### src/rtl/tbus_arbiter.sv
// Round-robin owner arbiter for a shared tristate bus: one-hot registered
// enables, a hold limit per tenure, and an all-off turnaround between tenures.
module tbus_arbiter #(
    parameter int N        = 4,
    parameter int MAX_HOLD = 8,
    parameter int TURN_CYC = 1
) (
    input  logic                 clk,
    input  logic                 reset,
    input  logic [N-1:0]         req,
    output logic [N-1:0]         gnt,
    output logic [N-1:0]         en,
    output logic [$clog2(N)-1:0] owner,
    output logic                 busy
);

    localparam int PW = $clog2(N);

    typedef enum logic [1:0] {IDLE, DRIVE, TURN} state_t;

    state_t          state_q;
    logic [PW-1:0]   ptr_q;
    logic [7:0]      hold_q;
    logic [2:0]      turn_q;
    logic [N-1:0]    gnt_q;
    logic [N-1:0]    en_q;
    logic [PW-1:0]   owner_q;
    logic            busy_q;

    logic            win_found_d;
    logic [PW-1:0]   win_idx_d;
    logic [N-1:0]    win_oh_d;
    logic [PW-1:0]   ptr_d;
    logic            grant_d;

    // Two passes give the search order ptr..N-1 then 0..ptr-1 without a modulo.
    always_comb begin
        // NOTE: every combinational output gets a default first so no latch is inferred.
        win_found_d = 1'b0;
        win_idx_d   = '0;
        win_oh_d    = '0;
        for (int i = 0; i < N; i++) begin
            if (!win_found_d && i >= int'(ptr_q) && req[i]) begin
                win_found_d = 1'b1;
                win_idx_d   = PW'(i);
            end
        end
        for (int i = 0; i < N; i++) begin
            if (!win_found_d && req[i]) begin
                win_found_d = 1'b1;
                win_idx_d   = PW'(i);
            end
        end
        win_oh_d[win_idx_d] = 1'b1;

        ptr_d   = (owner_q == PW'(N - 1)) ? '0 : owner_q + 1'b1;
        grant_d = win_found_d &&
                  ((state_q == IDLE) || (state_q == TURN && turn_q == 3'(TURN_CYC)));
    end

    always_ff @(posedge clk) begin
        if (reset) begin
            state_q <= IDLE;
            ptr_q   <= '0;
            hold_q  <= '0;
            turn_q  <= '0;
            gnt_q   <= '0;
            en_q    <= '0;
            owner_q <= '0;
            busy_q  <= 1'b0;
        end else begin
            // NOTE: non-blocking assignments keep every register reading pre-edge values.
            case (state_q)
                IDLE: begin
                    hold_q <= '0;
                end
                DRIVE: begin
                    if (!req[owner_q] || hold_q == 8'(MAX_HOLD)) begin
                        state_q <= TURN;
                        ptr_q   <= ptr_d;
                        hold_q  <= '0;
                        turn_q  <= 3'd1;
                        gnt_q   <= '0;
                        en_q    <= '0;
                        busy_q  <= 1'b0;
                    end else begin
                        hold_q <= hold_q + 8'd1;
                    end
                end
                TURN: begin
                    if (turn_q == 3'(TURN_CYC)) begin
                        state_q <= IDLE;
                        turn_q  <= '0;
                    end else begin
                        turn_q <= turn_q + 3'd1;
                    end
                end
                default: state_q <= IDLE;
            endcase

            // A new tenure overrides the IDLE fall-through taken at the end of TURN.
            if (grant_d) begin
                state_q <= DRIVE;
                hold_q  <= 8'd1;
                gnt_q   <= win_oh_d;
                en_q    <= win_oh_d;
                owner_q <= win_idx_d;
                busy_q  <= 1'b1;
            end
        end
    end

    assign gnt   = gnt_q;
    assign en    = en_q;
    assign owner = owner_q;
    assign busy  = busy_q;

endmodule

### config.mk
export PLATFORM = ihp-sg13g2
export DESIGN_NAME = tbus_arbiter
export DESIGN_NICKNAME = d
export VERILOG_FILES = /design/src/rtl/tbus_arbiter.sv
export SDC_FILE = /design/constraint.sdc
export NUM_CORES = 1
export LEC_CHECK = 0
export ABC_CLOCK_PERIOD_IN_PS = 2750
export BUFFER_PORTS_ARGS = -buffer_cell sg13g2_buf_2
export CAP_MARGIN = 5
export CORE_MARGIN = 20
export CORE_UTILIZATION = 35
export CTS_CLUSTER_DIAMETER = 200
export DETAILED_ROUTE_END_ITERATION = 7
export HOLD_SLACK_MARGIN = 0.08
export SLEW_MARGIN = 30
export SYNTH_ARGS = -nofsm -noshare
export SYNTH_HDL_FRONTEND = slang
export SYNTH_SLANG_ARGS = --single-unit
### constraint.sdc
create_clock -name clk -period 2.75 [get_ports clk]
set_input_delay 0.275 -clock clk [delete_from_list [all_inputs] [get_ports clk]]
set_output_delay 0.275 -clock clk [all_outputs]
set_load 0.02 [all_outputs]
**Yosys cells after proc, flatten, opt, wreduce, memory -nomap -nowiden**

Cells that the tools add are included.
W data, S select, Z words.

- Register bits after elaboration: 22
- Input port bits: 6
- Output and inout port bits: 11
- Word-level logic and storage cells: 100

- Add/subtract/negate cells: 3
- $lt $le $gt $ge: 6
- Equality and inequality tests: 10
- Mux-type cells: 36
- Bitwise gates (word level): 1
- Reductions and logical operators: 35

Operator list:

| kind | count |
|---|---|
| $mux W2 | 9 |
| $mux W1 | 16 |
| $pmux W8 S2 | 1 |
| $logic_and A1 B1 Y1 | 13 |
| $mux W4 | 3 |
| $add A8 B1 Y8 const B | 1 |
| $eq A8 B4 Y1 const B | 1 |
| $logic_not A1 Y1 | 8 |
| $mux W8 | 1 |
| $reduce_bool A2 Y1 | 4 |
| $lt A2 B3 Y1 const B | 2 |
| $mux W3 | 2 |
| $pmux W2 S3 | 1 |
| $pmux W3 S2 | 1 |
| $reduce_and A2 Y1 | 3 |
| $reduce_and A3 Y1 | 2 |
| $eq A2 B2 Y1 const B | 2 |
| $ge A1 B2 Y1 const A | 2 |
| $ne A2 B2 Y1 const B | 2 |
| $add A3 B1 Y3 const B | 1 |
| $eq A3 B1 Y1 const B | 1 |
| $ne A3 B2 Y1 const B | 1 |
| $ne A3 B3 Y1 const B | 1 |
| $reduce_bool A3 Y1 | 1 |
| 11 further kinds | 12 |

**Depth between registers and ports, before layout**

Gate-level depths: netlist (run 1).

- Depth in word-level cells: 31
- Gate-level depth with buffers: 7
- Mapped depth without buffers: 5

**Least setup slack after synthesis (run 1)**

No wires, ideal clock.

- Path kind: flip-flop to flip-flop
- Start: register owner_q[0], in the netlist owner[0]
- End: register ptr_q[1]
- Library setup time: 120 ps
- Arrival: 1085 ps
- Required time: 2630 ps
- Setup slack: 1545 ps
- Cell stages (with the launch flop): 6
- Path buffers: 1
- Period minus slack after synthesis: 1205 ps
- Path through: dfrbpq_1 > mux4_1 > o21ai_1 > buf_4 > mux2_1 > nor2_2

- Word-level cells in the longest chain between the ends: 5
- Elaborated cells on any way between the ends: 8
- Those cells by class: add/sub (1); eq/ne (1); mux (3); reduce/logical (3)

RTL lines:

| what | line | text |
|---|---|---|
| start: declaration | 27 | `logic [PW-1:0] owner_q;` |
| start signal: assignment | 107 | `owner_q <= win_idx_d;` |
| $bmux W1 S2 | 78 | `if (!req[owner_q] \|\| hold_q == 8'(MAX_HOLD)) begin` |
| $mux W1 (implied by the code) | 78 |  |
| $logic_not A1 Y1 | 78 |  |
| $logic_or A1 B1 Y1 | 78 |  |
| $reduce_and A2 Y1 (no source line) | n/a |  |
| end signal: assignment | 80 | `ptr_q <= ptr_d;` |
| end: declaration | 22 | `logic [PW-1:0] ptr_q;` |

Several ways; a longest one is shown, not always the timed one. The select of a mux whose other input is x is not followed.
A chain may end at the register's enable or synchronous reset.

**Final worst setup path (run 1)**

- Start: register owner_q[0], in the netlist owner[0]
- End: register ptr_q[0]

Same word-level chain as after synthesis.

==> flow_metrics.py, run 1 <==
metrics = {
    "setup_path": {
        "path_cells": "mux4_1 -> o21ai_1 -> buf_1 -> mux2_2 -> nor2_1",
        "rrSetupSlack_ns": 1.32,
        "endpoint_kind": "flop",
        "required_ns": 2.83,
        "cp_slowest_stage_delay_ns": 0.33,
        "path_max_fanout": 7,
        "startpoint_type": "flop",
        "worstSetupPathType": "flop to flop",
        "crit_slowest_cell": "mux4_1",
        "worstPathArrival_ns": 1.51,
    },
    "floorplanning": {
        "start_util_pct": 37.9,
        "die_w_um": 122,
        "die_height_um": 122,
        "die_area_um2": 14800,
        "io_pins": 17,
        "rows": 20,
        "taps": 0,
        "core_um2": 6130,
    },
    "global_route": {
        "grt_pass1_wl_um": 6880,
        "grt_max_degree": 9,
        "gr-total-overflow": 0,
        "grt_use_total_pct": 4.22,
        "antenna_found_initial": 0,
        "grt_pass1_vias": 1157,
    },
    "drt": {
        "drtIter0Drc": 65,
        "wl_um": 4100,
        "vias": 1152,
        "ant_nets": 0,
        "wl_metal3_um": 1760,
        "metal2_length_um": 2220,
        "route.metal4.wl_um": 126,
        "drt_pre_antenna_iters": 4,
        "drc": 0,
        "wire_per_inst_um": 21.0,
        "via_per_inst": 5.91,
    },
    "timing": {
        "relSlewSlack_pct": 87.7,
        "setup_viol": 0,
        "hold_viol_final": 0,
        "setup_tns_ns": 0,
        "fmax_mhz": 697,
        "report.final.slew_viol_count": 0,
        "min_period_over_period_pct": 52.1,
        "rsz0062_at_grt": "false",
        "fin_skew_ns": 0.00763,
        "period_minus_slack_ns": 1.43,
        "tightest_slew_ns": 0.308,
        "drv_fanout": 0,
        "finalWorstSetupSlack_ns": 1.32,
    },
    "layout": {
        "layout_common_cells": "a21oi_1 (22), dfrbpq_1 (22), tiehi (22), inv_1 (17), buf_2 (16)",
        "fin_cells": 195,
        "area_growth_pct": 14.7,
        "diodes": 0,
        "finalNetCount": 201,
        "drive_gt1_share_pct": 12.8,
        "final_area_um2": 2670,
    },
    "clock_network": {
        "cts_root_buf": "buf_4",
        "cts_tree": "done",
        "clock-sinks": 22,
        "cts_hold_buf": 0,
        "clk_latency_ns": 0.20,
        "cts_resized": 0,
        "cts_buffers": 5,
        "cts_setup_buffers": 0,
        "clock_path_buffers": 2,
        "h-tree-depth": 2,
        "path_clk_slew_ns": 0.04,
    },
    "logic_synthesis": {
        "synth_warnings": 1,
        "syn_area_per_cell_um2": 15.2,
        "synth_cell_type_count": 31,
        "ys.flop_type": "dfrbpq_1",
        "yosys-top-cells-area": "dfrbpq_1 (46%), a21oi_1 (8.6%), nand3_1 (4.3%)",
        "synth_top_area_share_pct": 46.3,
        "ys_seq_area_share_pct": 46.3,
        "syn-instance-count": 153,
        "syn-cell-area_um2": 2330,
        "synth_seq_cells": 22,
        "synth_top_area_cell": "dfrbpq_1",
    },
    "place": {
        "dp_slack_ns": 1.26,
        "io_buffers": 16,
        "dp_hpwl_um": 3310,
        "dpl.cell_count": 188,
        "place_area_um2": 2590,
        "place_congestion": 0.513,
    },
    "run": {
        "maxCapViolCount": 0,
    },
    "status": {
        "status": "completed",
    },
    "power_and_ir_drop": {
        "peakVddDrop_mv": 1.78,
        "power_leakage_uw": 0.223,
        "p_per_area_nw_per_um2": 272,
        "total_power_uw": 726,
    },
    "worst_hold_path": {
        "worstHoldPathType": "input port to flop",
    },
}
==> critical path, delay by kind of cell (launching register included) <==
| family | cells | cell delay (ns) |
|---|---|---|
| AND/OR/NAND/NOR | 1 | 0.05 |
| buffers and inverters | 1 | 0.22 |
| AO/OA/AOI/OAI | 1 | 0.24 |
| multiplexers | 2 | 0.54 |
| flip-flops | 1 | 0.27 |
==> synth_stat cells (2+ instances only) <==
cell / instances
a21oi_1: 22
dfrbpq_1: 22
inv_1: 15
nand3_1: 11
nor2_1: 10
nand2_1: 8
buf_1: 7
o21ai_1: 7
nand2b_1: 6
nor3_1: 6
or2_1: 5
a221oi_1: 4
a21o_1: 3
a22oi_1: 3
and2_1: 3
nand3b_1: 3
nor2b_1: 3
nor4_1: 2
==> cell type report <==
cell class              instances  area, um^2
clock buffers                   5        72.6
repair buffers                 23         196
flip-flops and latches         22        1080
inverters                      15        81.6
multi-input cells             106        1070
tie cells                      22         160
fillers                       383        3460
clock inverters                 2        10.9
==> path summary, 6_finish.rpt <==
check                               end                  start  depth (start not counted)
setup / recovery  ptr_q[0]$_SDFFE_PP0P_  owner[0]$_SDFFE_PP0P_                          5
hold / removal       en[3]$_SDFFE_PP0P_                  reset                          2
setup reg to reg  ptr_q[0]$_SDFFE_PP0P_  owner[0]$_SDFFE_PP0P_                          5
hold reg to reg       busy$_SDFFE_PP0P_      busy$_SDFFE_PP0P_                          2
==> logic make-up (layout without fill, tap and decap cells) <==
| family | after synthesis | after routing | synth area share (%) |
|---|---|---|---|
| AND/OR/NAND/NOR | 62 | 62 | 24.7 |
| AO/OA/AOI/OAI | 39 | 39 | 16.8 |
| buffers and inverters | 24 | 45 | 7.33 |
| flip-flops | 22 | 22 | 46.3 |
| multiplexers | 3 | 3 | 3.28 |
| XOR/XNOR | 2 | 2 | 1.25 |
| other | 1 | 22 | 0.312 |
==> routing by layer <==
layer,GRT usage (%),part of all wire (%)
Metal2,11.0,54
Metal3,6.46,43
Metal4,0,3.1
Metal5,0,0
==> per-stage QoR <==
| step | util, % | hold WS (ns) |
|---|---|---|
| 6_report | 43.5 | 0.240 |
| 3_3_place_gp | 42.2 | 0.303 |
| 5_1_grt | 43.5 | 0.237 |
| 2_1_floorplan | - | 0.290 |
| 4_1_cts | 43.5 | 0.242 |
| 3_5_place_dp | 42.2 | 0.300 |
==> power breakdown <==
group / switching (uW) / internal [uW]
registers: 15.6 / 459
clock network: 72.3 / 69.2
logic: 65.2 / 43.7
==> registers in the layout (all words and copies together), names as in the netlist <==
name	flops
hold_q	8
en	4
turn_q	3
owner	2
ptr_q	2
state_q	2
busy	1
Note: power is estimated with default switching activity, not from simulation.
==> run 2, diff against run 1 <==
--- a/config.mk
+++ b/config.mk
@@ -5,7 +5,7 @@
 export SDC_FILE = /design/constraint.sdc
 export NUM_CORES = 1
 export LEC_CHECK = 0
-export ABC_CLOCK_PERIOD_IN_PS = 2750
+export ABC_CLOCK_PERIOD_IN_PS = 1200
 export BUFFER_PORTS_ARGS = -buffer_cell sg13g2_buf_2
 export CAP_MARGIN = 5
 export CORE_MARGIN = 20
==> constraint.sdc (replaced) <==
create_clock -name clk -period 1.2 [get_ports clk]
set_input_delay 0.12 -clock clk [delete_from_list [all_inputs] [get_ports clk]]
set_output_delay 0.12 -clock clk [all_outputs]
set_load 0.02 [all_outputs]
==> run 2 against run 1 <==
Effect of this change:
- clock skew increased by 0.0016 ns
- clock-buffer cell count increased by 1
- routed wire length rose by 2.8%
- total power grew 140%
- register-to-register slack got worse by 1.2 ns
- non-clock buffer count is 12 higher
- cell count rose by 6.7%
- die area unchanged
- first-iteration DRC count rose by 23%
- critical path type unchanged
==> flow_metrics.py, run 2 (synthesis gave the netlist of run 1 again) <==
metrics = {
    "worst_hold_path": {
        "worstHoldPathType": "input port to flop",
    },
    "timing": {
        "setup_viol": 0,
        "hold_viol_final": 0,
        "report.final.slew_viol_count": 0,
        "period_minus_slack_ns": 1.12,
        "fin_skew_ns": 0.00927,
        "finalWorstSetupSlack_ns": 0.0781,
        "fmax_mhz": 891,
        "min_period_over_period_pct": 93.5,
        "drv_fanout": 0,
        "tightest_slew_ns": 0.242,
        "relSlewSlack_pct": 90.3,
    },
    "drt": {
        "drtIter0Drc": 80,
        "drc": 0,
        "via_per_inst": 5.49,
        "wl_um": 4220,
        "drt_pre_antenna_iters": 4,
        "vias": 1142,
        "wire_per_inst_um": 20.3,
        "ant_nets": 0,
    },
    "clock_network": {
        "cts_hold_buf": 0,
        "cts_root_buf": "buf_4",
        "cts_tree": "done",
        "path_clk_slew_ns": 0.05,
        "h-tree-depth": 2,
        "cts_buffers": 5,
        "clock_path_buffers": 2,
        "clk_latency_ns": 0.19,
        "clock-sinks": 22,
    },
    "layout": {
        "layout_common_cells": "a21oi_1 (22), tiehi (22), dfrbpq_1 (20), buf_2 (20), inv_1 (17)",
        "regMostFlops": "hold_q",
        "diodes": 0,
        "area_growth_pct": 19.3,
        "finalNetCount": 213,
        "fin_util_pct": 45.3,
        "largest_reg_flops": 8,
        "drive_gt1_share_pct": 15.4,
        "fin_cells": 208,
    },
    "floorplanning": {
        "io_pins": 17,
        "die_height_um": 122,
        "core_um2": 6130,
        "taps": 0,
        "start_util_pct": 37.9,
        "die_area_um2": 14800,
        "rows": 20,
        "die_w_um": 122,
    },
    "setup_path": {
        "path_cells": "mux4_1 -> o21ai_1 -> buf_2 -> buf_1 -> nand3_1 -> a21oi_1",
        "worstSetupPathType": "flop to flop",
        "endpoint_kind": "flop",
        "cp_slowest_stage_delay_ns": 0.26,
        "rrSetupSlack_ns": 0.08,
        "startpoint_type": "flop",
        "path_max_fanout": 7,
        "crit_slowest_cell": "mux4_1",
        "required_ns": 1.27,
        "worstPathArrival_ns": 1.19,
    },
    "status": {
        "status": "completed",
    },
    "run": {
        "maxCapViolCount": 0,
    },
    "power_and_ir_drop": {
        "peakVddDrop_mv": 9.28,
        "p_per_area_nw_per_um2": 615,
        "power_leakage_uw": 0.217,
        "total_power_uw": 1710,
    },
    "global_route": {
        "grt_pass1_wl_um": 6440,
        "grt_use_total_pct": 3.99,
        "grt_max_degree": 9,
        "antenna_found_initial": 0,
        "grt_pass1_vias": 1124,
        "gr-total-overflow": 0,
    },
    "place": {
        "dpl.cell_count": 195,
        "dp_slack_ns": 0.0738,
        "dp_hpwl_um": 3200,
        "place_congestion": 0.526,
        "io_buffers": 16,
    },
}
run 2: timing repair:
action / in CTS / in global routing
endpoints found under the setup margin: 0 / 4
resized for setup: 0 / 2
setup buffers: 0 / 5
endpoints found under the hold margin: 0 / 0
run 2: layout make-up:
cell class | count | area [um^2]
inverter | 15 | 81.6
tie | 22 | 160
sequential | 22 | 1080
clock inverter | 2 | 10.9
multi-input combinational | 106 | 1070
clock buffer | 6 | 79.8
timing repair buffer | 35 | 290
fill | 385 | 3360
run 2: critical path: cells and delay by family (launching register included):
family | cells | cell delay (ns)
flops | 1 | 0.21
mux | 1 | 0.26
buf+inv | 2 | 0.24
simple gates | 1 | 0.09
compound gates | 2 | 0.21
run 2: through the flow:
step            TNS, ns  area [um^2]  hold WS [ns]
2_1_floorplan         0         2480         0.176
3_3_place_gp          0         2640         0.296
3_5_place_dp          0         2640         0.296
4_1_cts               0         2730        0.0889
5_1_grt        -0.00887         2780        0.0897
6_report              0         2780        0.0993
run 2: power by group:
part           switching [uW]  internal [uW]
sequential               32.5           1050
combinational             158            119
clock                     175            168
run 2: layer usage:
layer | vias up | global-route usage [%] | routed length [um]
Metal4 | 0 | 0 | 90
Metal1 | 632 | - | -
Metal5 | - | 0 | 0
Metal2 | 486 | 10.2 | 2360
Metal3 | 24 | 6.23 | 1770
run 2: final timing paths:
kind	from	endpoint	depth (start not counted)
max	owner[0]$_SDFFE_PP0P_	en[2]$_SDFFE_PP0P_	6
min	reset	turn_q[1]$_SDFFE_PP0P_	2
max reg2reg	owner[0]$_SDFFE_PP0P_	en[2]$_SDFFE_PP0P_	6
min reg2reg	en[3]$_SDFFE_PP0P_	en[3]$_SDFFE_PP0P_	2
==> run 3, diff against run 2 <==
--- a/config.mk
+++ b/config.mk
@@ -8,7 +8,6 @@
 export ABC_CLOCK_PERIOD_IN_PS = 1200
 export BUFFER_PORTS_ARGS = -buffer_cell sg13g2_buf_2
 export CAP_MARGIN = 5
-export CORE_MARGIN = 20
 export CORE_UTILIZATION = 35
 export CTS_CLUSTER_DIAMETER = 200
 export DETAILED_ROUTE_END_ITERATION = 7
==> constraint.sdc (replaced) <==
create_clock -name clk -period 1.2 [get_ports clk]
set_input_delay 0.06 -clock clk [delete_from_list [all_inputs] [get_ports clk]]
set_output_delay 0.06 -clock clk [all_outputs]
set_load 0.02 [all_outputs]
==> run 3 against run 2 <==
Effect of this change:
- via count is 0.70% higher
- maximum frequency is 0.60% higher
- flip-flop and latch count stayed put
- worst hold slack better by 0.037 ns
- combinational power hardly changed
- non-clock buffer count is 2 higher
- routed wire length is 9.3% lower
- die area is 8.1% lower
- clock-buffer cell count stayed put
- total power is 0.71% lower
- cell count is 0.96% higher
- critical path type unchanged
- critical endpoint is now turn_q[2]$_SDFFE_PP0P_
- largest cell class unchanged
- largest power group unchanged
==> flow_metrics.py, run 3 (synthesis gave the netlist of run 1 again) <==
metrics = {
    "status": {
        "status": "completed",
    },
    "global_route": {
        "gr-total-overflow": 0,
        "grt_max_degree": 9,
        "grt_pass1_wl_um": 6470,
        "antenna_found_initial": 0,
        "grt_pass1_vias": 1195,
        "grt_use_total_pct": 4.18,
    },
    "setup_path": {
        "endpoint_kind": "flop",
        "path_max_fanout": 8,
        "path_delay_family": "multiplexers",
        "required_ns": 1.26,
        "cp_num_buf_inv": 3,
        "worstPathArrival_ns": 1.18,
        "cp_slowest_stage_delay_ns": 0.28,
        "worstSetupPathType": "flop to flop",
        "startpoint_type": "flop",
        "path_cells": "mux4_1 -> o21ai_1 -> buf_4 -> buf_1 -> inv_1 -> nor3_1",
        "crit_slowest_cell": "mux4_1",
    },
    "worst_hold_path": {
        "worstHoldPathType": "input port to flop",
    },
    "drt": {
        "wire_per_inst_um": 18.2,
        "wl_um": 3820,
        "vias": 1150,
        "via_per_inst": 5.48,
        "drt_pre_antenna_iters": 4,
        "drc": 0,
        "drtIter0Drc": 63,
        "ant_nets": 0,
    },
    "timing": {
        "report.final.slew_viol_count": 0,
        "period_minus_slack_ns": 1.12,
        "setup_viol": 0,
        "holdWs_ns": 0.136,
        "finalWorstSetupSlack_ns": 0.0848,
        "drv_fanout": 0,
        "fin_skew_ns": 0.00679,
        "min_period_over_period_pct": 92.9,
        "setup_tns_ns": 0,
        "hold_viol_final": 0,
        "tightest_slew_ns": 0.283,
        "fmax_mhz": 897,
        "relSlewSlack_pct": 88.7,
    },
    "layout": {
        "drive_gt1_share_pct": 13.8,
        "area_growth_pct": 20.4,
        "largest_reg_flops": 8,
        "fillers": 416,
        "diodes": 0,
        "regMostFlops": "hold_q",
        "layout_common_cells": "a21oi_1 (22), tiehi (22), dfrbpq_1 (21), buf_1 (19)",
        "finalNetCount": 215,
        "fin_util_pct": 43.5,
    },
    "floorplanning": {
        "taps": 0,
        "rows": 21,
        "die_area_um2": 13600,
        "io_pins": 17,
        "core_um2": 6440,
        "die_w_um": 117,
        "die_height_um": 117,
        "start_util_pct": 36.1,
    },
    "clock_network": {
        "clock_path_buffers": 2,
        "cts_tree": "done",
        "path_clk_slew_ns": 0.04,
        "clock-sinks": 22,
        "cts_buffers": 5,
        "clk_latency_ns": 0.20,
        "cts_root_buf": "buf_4",
        "h-tree-depth": 2,
    },
    "power_and_ir_drop": {
        "power_leakage_uw": 0.235,
        "peakVddDrop_mv": 5.43,
        "p_per_area_nw_per_um2": 605,
    },
    "run": {
        "maxCapViolCount": 0,
    },
    "place": {
        "place_congestion": 0.475,
        "dp_slack_ns": 0.0401,
        "io_buffers": 16,
        "dp_hpwl_um": 2960,
    },
}
## run 3: cell count changes in the layout (fill, tap and decap cells not counted), sizes merged
cell,previous run,this run
buf,41,42
dlygate4sd3,0,1
## run 3: worst reg2reg max path, delay by kind of cell, from the launching register on
kind / cells / stage delay, ns
AO/OA/AOI/OAI: 1 / 0.15
buffers and inverters: 3 / 0.26
flip-flops: 1 / 0.20
multiplexers: 1 / 0.28
AND/OR/NAND/NOR: 1 / 0.09
## run 3: cell type report
class	count	area (um^2)	area share [%]
flip-flops and latches	22	1080	38.6
multi-input cells	106	1070	38.3
repair buffers	37	316	11.3
tie cells	22	160	5.70
inverters	15	81.6	2.92
clock buffers	6	79.8	2.85
clock inverters	2	10.9	0.389
## run 3: path summary, 6_finish.rpt
check                              from                      to  slack (ns)  cells after the start
setup / recovery  owner[0]$_SDFFE_PP0P_  turn_q[2]$_SDFFE_PP0P_        0.08                      6
hold / removal                   req[2]   owner[1]$_SDFFE_PP0P_        0.14                      3
setup reg to reg  owner[0]$_SDFFE_PP0P_  turn_q[2]$_SDFFE_PP0P_        0.08                      6
hold reg to reg       busy$_SDFFE_PP0P_       busy$_SDFFE_PP0P_        0.30                      2
## run 3: metrics by stage
stage | cell area (um^2) | std cells | total power (uW)
6_report | 2800 | 210 | 1690
5_1_grt | 2800 | 210 | 1780
4_1_cts | 2780 | 209 | 1710
3_5_place_dp | 2680 | 200 | 1360
3_3_place_gp | 2680 | 200 | 1360
2_1_floorplan | 2480 | 174 | 1270
## run 3: report_power, final
part,switching (uW),internal [uW],total [uW]
clock network,171,168,340
registers,26.2,1050,1080
logic,158,118,275
total,355,1340,1690
## run 3: routing by layer
metal   global-route usage (%)  wire length, um  share of wire (%)
Metal2                    10.1             2010                 53
Metal3                    7.02             1720                 45
Metal4                       0               90                2.4
Metal5                       0                0                  0
## run 3: what timing repair did
item                                    in CTS  in global routing
endpoints found under the setup margin       0                 11
gates resized for setup                      0                  3
setup buffers                                0                  1
endpoints found under the hold margin        5                  0
hold buffers                                 1                  0
